File: config.mk
export PLATFORM = ihp-sg13g2
export DESIGN_NAME = permutation
export DESIGN_NICKNAME = d
export VERILOG_FILES = /design/src/rtl/ascon_pkg.sv /design/src/rtl/ascon_round.sv /design/src/rtl/permutation.sv
export SDC_FILE = /design/constraint.sdc
export NUM_CORES = 2
export LEC_CHECK = 0
export BUFFER_PORTS_ARGS = -buffer_cell sg13g2_buf_2
export CELL_PAD_IN_SITES_DETAIL_PLACEMENT = 0
export CELL_PAD_IN_SITES_GLOBAL_PLACEMENT = 1
export CORE_ASPECT_RATIO = 0.8
export CORE_MARGIN = 35
export CORE_UTILIZATION = 47
export DETAILED_ROUTE_END_ITERATION = 10
export HOLD_SLACK_MARGIN = 0.06
export PLACE_DENSITY_LB_ADDON = 0.2
export SYNTH_ARGS = -nofsm -noshare
export SYNTH_HDL_FRONTEND = slang
export SYNTH_SLANG_ARGS = --single-unit
File: constraint.sdc
create_clock -name clk -period 18.3 [get_ports clk]
set_clock_uncertainty 0.2 [all_clocks]
set_input_delay 3.66 -clock clk [delete_from_list [all_inputs] [get_ports clk]]
set_output_delay 3.66 -clock clk [all_outputs]
set_load 0.01 [all_outputs]
File: src/rtl/ascon_pkg.sv
// Shared types and constants for the ASCON-p permutation core.
// The state struct keeps x0 in the most significant word so it maps directly onto the 320-bit bus.
package ascon_pkg;

    localparam int MAX_ROUNDS = 12;

    typedef struct packed {
        logic [63:0] x0;
        logic [63:0] x1;
        logic [63:0] x2;
        logic [63:0] x3;
        logic [63:0] x4;
    } state_t;

    localparam logic [7:0] ROUND_CONST [0:MAX_ROUNDS-1] = '{
        8'hf0, 8'he1, 8'hd2, 8'hc3, 8'hb4, 8'ha5,
        8'h96, 8'h87, 8'h78, 8'h69, 8'h5a, 8'h4b
    };

    // Linear-layer rotate-right amounts, two per word
    localparam int unsigned ROT_X0_A = 19;
    localparam int unsigned ROT_X0_B = 28;
    localparam int unsigned ROT_X1_A = 61;
    localparam int unsigned ROT_X1_B = 39;
    localparam int unsigned ROT_X2_A = 1;
    localparam int unsigned ROT_X2_B = 6;
    localparam int unsigned ROT_X3_A = 10;
    localparam int unsigned ROT_X3_B = 17;
    localparam int unsigned ROT_X4_A = 7;
    localparam int unsigned ROT_X4_B = 41;

    function automatic logic [63:0] ror(input logic [63:0] x, input int unsigned n);
        return (x >> n) | (x << (64 - n));
    endfunction

endpackage

File: src/rtl/ascon_round.sv
// One combinational ASCON round: constant addition, bitsliced S-box, linear diffusion.
module ascon_round
    import ascon_pkg::*;
(
    input  state_t     s_in,
    input  logic [7:0] rc,
    output state_t     s_out
);

    logic [63:0] a0, a1, a2, a3, a4;
    logic [63:0] b0, b1, b2, b3, b4;
    logic [63:0] c0, c1, c2, c3, c4;

    assign a0 = s_in.x0 ^ s_in.x4;
    assign a1 = s_in.x1;
    assign a2 = s_in.x2 ^ {56'h0, rc} ^ s_in.x1;
    assign a3 = s_in.x3;
    assign a4 = s_in.x4 ^ s_in.x3;

    // x_k ^= ~x_(k+1) & x_(k+2), all on pre-update values
    assign b0 = a0 ^ (~a1 & a2);
    assign b1 = a1 ^ (~a2 & a3);
    assign b2 = a2 ^ (~a3 & a4);
    assign b3 = a3 ^ (~a4 & a0);
    assign b4 = a4 ^ (~a0 & a1);

    assign c0 = b0 ^ b4;
    assign c1 = b1 ^ b0;
    assign c2 = ~b2;
    assign c3 = b3 ^ b2;
    assign c4 = b4;

    assign s_out.x0 = c0 ^ ror(c0, ROT_X0_A) ^ ror(c0, ROT_X0_B);
    assign s_out.x1 = c1 ^ ror(c1, ROT_X1_A) ^ ror(c1, ROT_X1_B);
    assign s_out.x2 = c2 ^ ror(c2, ROT_X2_A) ^ ror(c2, ROT_X2_B);
    assign s_out.x3 = c3 ^ ror(c3, ROT_X3_A) ^ ror(c3, ROT_X3_B);
    assign s_out.x4 = c4 ^ ror(c4, ROT_X4_A) ^ ror(c4, ROT_X4_B);

endmodule

File: src/rtl/permutation.sv
// Iterative ASCON-p core: one round per clock, rounds index from 12-a up to 11.
// State | meaning: IDLE = waiting for start; RUN = applying rounds, busy high.
module permutation #(
    parameter int MAX_ROUNDS = 12
) (
    input  logic         clk,
    input  logic         rst,
    input  logic         start,
    input  logic [3:0]   rounds,
    input  logic [319:0] in,
    output logic [319:0] out,
    output logic         busy,
    output logic         done
);
    import ascon_pkg::*;

    typedef enum logic {IDLE, RUN} fsm_t;

    localparam logic [3:0] LAST_IDX = 4'(MAX_ROUNDS - 1);
    localparam logic [3:0] END_IDX  = 4'(MAX_ROUNDS);

    fsm_t       fsm;
    state_t     st;
    state_t     st_next;
    logic [3:0] idx;
    logic [3:0] a_clamped;
    logic [7:0] rc;

    assign a_clamped = (rounds > END_IDX) ? END_IDX : rounds;
    // idx == END_IDX only happens for a zero-round run; no constant is used then
    assign rc = (idx < END_IDX) ? ROUND_CONST[idx] : 8'h00;

    ascon_round u_round (
        .s_in  (st),
        .rc    (rc),
        .s_out (st_next)
    );

    always_ff @(posedge clk or posedge rst) begin
        if (rst) begin
            fsm  <= IDLE;
            st   <= '0;
            idx  <= '0;
            out  <= '0;
            busy <= 1'b0;
            done <= 1'b0;
        end else begin
            done <= 1'b0;
            case (fsm)
                IDLE: begin
                    if (start) begin
                        st   <= state_t'(in);
                        idx  <= END_IDX - a_clamped;
                        busy <= 1'b1;
                        fsm  <= RUN;
                    end
                end
                RUN: begin
                    if (idx >= END_IDX) begin
                        out  <= st;
                        done <= 1'b1;
                        busy <= 1'b0;
                        fsm  <= IDLE;
                    end else begin
                        st  <= st_next;
                        idx <= idx + 4'd1;
                        if (idx == LAST_IDX) begin
                            out  <= st_next;
                            done <= 1'b1;
                            busy <= 1'b0;
                            fsm  <= IDLE;
                        end
                    end
                end
                default: fsm <= IDLE;
            endcase
        end
    end

endmodule

==> After elaboration in Yosys (flattened, before gate mapping) <==
Memory sizes are Yosys's and may differ from the RTL's.
Index checks and enable logic that the tools add are counted.
{ "word_totals": {"ff_bits": 647, "rom_bits": 128, "inputBits": 327, "output_inout_bits": 322, "elab_cells": 93, "n_memories": 1} }
{ "classes": {"addsub": 2, "magnitude_cmp": 4, "eq_ne": 4, "muxes": 23, "bitwise_logic": 45, "n_reduce_logical": 4} }
{ "memory_table": {"columns": ["name", "words", "width", "read_ports", "rd_ports_with_merged_regs", "write_ports", "line_no", "rtl"], "rows": [
  ["(name not given)", 16, 8, 1, 0, 0, "permutation.sv:31", "assign rc = (idx < END_IDX) ? ROUND_CONST[idx] : 8'h00;"]
]} }
{ "ops": {"columns": ["operator", "n"], "rows": [
  ["64-bit XOR", 21],
  ["320-bit 2-to-1 mux", 4],
  ["320-bit one-hot mux with 2 select lines", 1],
  ["64-bit inverter", 6],
  ["64-bit AND", 5],
  ["23-bit by 64-bit bitwise OR with 64-bit output", 1],
  ["25-bit by 64-bit bitwise OR with 64-bit output", 1],
  ["3-bit by 64-bit bitwise OR with 64-bit output", 1],
  ["36-bit by 64-bit bitwise OR with 64-bit output", 1],
  ["45-bit by 64-bit bitwise OR with 64-bit output", 1],
  ["47-bit by 64-bit bitwise OR with 64-bit output", 1],
  ["54-bit by 64-bit bitwise OR with 64-bit output", 1],
  ["57-bit by 64-bit bitwise OR with 64-bit output", 1],
  ["58-bit by 64-bit bitwise OR with 64-bit output", 1],
  ["63-bit by 64-bit bitwise OR with 64-bit output", 1],
  ["64-bit by 8-bit XOR with 64-bit output", 1],
  ["8-bit 2-to-1 mux", 3],
  ["4-bit 2-to-1 mux", 3],
  ["1-bit 2-to-1 mux", 9],
  ["4-bit one-hot mux with 2 select lines", 1],
  ["2-bit AND reduction", 3],
  ["5-bit >= comparator, second input constant", 1],
  ["4-bit inverter with 5-bit output", 1],
  ["4-bit by 1-bit adder with 4-bit output, second input constant", 1],
  ["other kinds (10)", 12]
]} }

==> Longest topological paths before layout <==
{ "logic_depth": {"ltp_word": 16, "mapped_depth": 11, "mapped_depth_nobuf": 7} }

==> Hierarchy <==
Synthesis repeated with hierarchy kept, for this count alone.
{ "unflattened": {"cells_unflattened": 5663, "hier_area_um2": 84592.7} }
{ "modules_own_cells": {"columns": ["mod", "n_inst", "cells_each", "area_each_um2", "seq_area_each_um2"], "rows": [
  ["permutation", 1, 3548, 59847.9, 31695.8],
  ["ascon_round", 1, 2115, 24744.8, 0.0]
]} }

==> Worst setup path after synthesis <==
No wires, ideal clock.
{ "synth_path": {"kind": "input to register", "start": "in start", "end": "reg st[189] (netlist name)", "setup_time_ns": 0.128, "arrival_ns": 4.415, "t_required_ns": 17.972, "slack_ns": 13.557, "path_stages": 9, "path_buffers": 4, "path_cell_list": "buf_2 inv_1 nor2_1 buf_2 buf_2 buf_1 nor2_1 a221oi_1 a21oi_1"} }
{ "synth_between": {"elab_chain_cells": 2} }
{ "synth_lines": {"columns": ["element", "line_no", "rtl"], "rows": [
  ["from (decl)", "permutation.sv:8", "input logic start,"],
  ["2-bit inequality test (no source line)", null, null],
  ["2-bit AND reduction (no source line)", null, null],
  ["to (signal assigned)", "permutation.sv:52", "st <= state_t'(in);"],
  ["to (signal assigned)", "permutation.sv:65", "st <= st_next;"],
  ["to (decl)", "permutation.sv:23", "state_t st;"]
]} }
Every way passes these cells.
A chain may end at the register's enable or synchronous reset.

==> metrics <==
status=finished with violations; failing checks=fanout limit; Critical Path End Type=asynchronous set/reset pin; Die H=approximately 440 µm; r2r worst-path depth=12; CTS resizes=0; CP required=approximately 18 ns; die extent in x=between 500 and 600 µm; Post-synth top cells=xnor2_1, dfrbpq_1, buf_1; CP startpoint=rst; Hold Crit Start=out[255]; worst-margin pin slew=roughly 0.67 ns; HP Class=register to register; Crit Path Category=input pin to asynchronous set/reset pin; H-tree depth=4; synthesis-to-finish area growth=12.5%; max-slew violations=0; Via density=between 7 and 8; Worst-Skew Late Latency=between 0.3 and 0.4 ns; initial antenna violation count=0; Routed WL=slightly below 300000 µm; largest net degree at the start of global routing=17; Startpoint Class=input pin; post-DP HPWL=about 260000 µm; share of cells above drive strength 1=approximately an eighth; routability cong.=around 0.63; Synth Instances=about 5k; final instance area=between 90000 and 100000 µm²; setup violators final=0; max cap viols=0; most frequent cell after synthesis=xnor2_1; Ant. Diodes=0; remaining antenna violation count=0; Tcrit/Tclk final=34.1%; Synth top area share=around 39%; Post-CTS Hold Buffers=0; first-pass GRT wire length=391000 µm; Hold Path Stages=2; vias in the first global route=between 40k and 50k; placed instance area=~85000 µm²; Seq/Total Area, Yosys=39.4%; CTS buffer count=slightly below 100; Clock Tree Buf Depth=3; DRT iter0 DRCs=approximately 3.8k; Synth Register Bits=between 600 and 700; reg2reg start=idx[3]; Fin. Hold Viols=0; top_reg_cell synth=dfrbpq_1; syn avg cell area=between 15 and 20 µm²; DRC viols=0; Clock Sinks=about 650; area leader, netlist=dfrbpq_1; clock root buffer=buf_16; postcts setup bufs=0; Vias=42.2k; DIE AREA=235000 µm²; worst-path fanout max=8; Core Region=169000 µm²; GRT overflow=0; fmax=around 0.16 GHz; I/O Buffers=648; top cells by area, synth=dfrbpq_1, xnor2_1, o21ai_1; routed len/inst=slightly above 50 µm; crit path time final=~6.2 ns; Rows=97; synth warn=1; Fin Setup TNS=0 ns; unrepaired setup endpoints after global routing=no; Tot GR Track Use=15.6%; Arr. time, crit path=approximately 6.2 ns; drt pass-1 iters=5; syn_nets=around 5.4k; Cell Area, Synth=slightly above 80000 µm²; Nets=6079; fill count=approximately 9.5k; pins over their fanout limit=1; tap cells=0; CTS tree=done; CTS clock-pin slew for the worst setup and hold paths=approximately 0.020 ns; post-synth cell types=30; io pins=~650; Initial Util=a little under half; Rel. slew slack=approximately 73%
## cells in the final DEF, fill, tap and decap left out
master	netlist	routed
a21o_1	218	218
a21oi_1	162	162
a221oi_1	285	285
a22oi_1	309	309
and2_1	65	65
and3_1	75	75
and4_1	1	1
buf_1	537	548
buf_16	2	113
buf_2	95	648
dfrbpq_1	647	647
inv_1	225	226
mux2_1	145	145
nand2_1	264	264
nand2b_1	10	10
nand3_1	12	12
nand3b_1	14	14
nand4_1	4	4
nor2_1	157	157
nor2b_1	128	128
nor2b_2	2	2
nor3_1	76	76
nor4_2	2	2
o21ai_1	482	482
or2_1	12	12
or3_1	2	2
xnor2_1	919	919
xor2_1	240	240
## worst max-delay path, cell delays in order
cell   delay [ns]
buf_2        0.06
inv_1        0.06
buf_1        0.17
buf_1        0.21
buf_1        0.26
buf_1        0.25
buf_1        0.24
buf_1        0.27
buf_1        0.21
buf_1        0.19
buf_1        0.19
buf_1        0.21
buf_1        0.24
## final cells by class
type                       count  area, µm²  share of cell area [%]
clock inverter                 1       5.44                 0.00601
timing repair buffer        1196       9860                    10.9
clock buffer                 113       5130                    5.66
inverter                     225       1220                    1.35
sequential                   647      31700                    35.0
multi-input combinational   3584      42700                    47.1
## cells by family (layout without fill, tap and decap cells)
group | count (synthesis) | after routing | synth area share (%)
flops | 647 | 647 | 39.4
simple gates | 824 | 824 | 8.80
buf+inv | 864 | 1535 | 7.66
xor+xnor | 1159 | 1159 | 20.9
compound gates | 1456 | 1456 | 20.0
mux | 145 | 145 | 3.27
## per-stage QoR
step           std cells  setup WS [ns]  hold WS, ns  util [%]
2_1_floorplan       5095           3.38       0.0873         -
3_3_place_gp        5652          11.70       0.0761      50.4
3_5_place_dp        5652          11.67       0.0797      50.4
4_1_cts             5766          12.11       0.0871      53.4
5_1_grt             5766          12.02        0.106      53.4
6_report            5766          12.05       0.0885      53.4
## registers in the layout (all words and copies together), names as in the netlist
register  flops
busy          1
done          1
fsm           1
idx           4
out         320
st          320
## metal layers
layer / GRT usage, % / routed length [µm] / vias up
Metal5: 0.571 / 4200 / -
Metal4: 1.23 / 19900 / 222
Metal3: 28.5 / 147000 / 2141
Metal2: 32.3 / 125000 / 20600
Metal1: - / - / 19300
## worst paths after layout
check	slack, ns	endpoint
worst min register to register	0.09	out[255]
worst max register to register	15.01	st[26]
worst max-delay path	12.05	st[74]
min in group asynchronous	3.53	out[170]
worst min-delay path	0.09	out[255]
max in group clk	12.21	st[276]
Power is left out: the tool's default activity adds up to more than one toggle a clock period on the data nets, which glitch-free logic cannot reach.
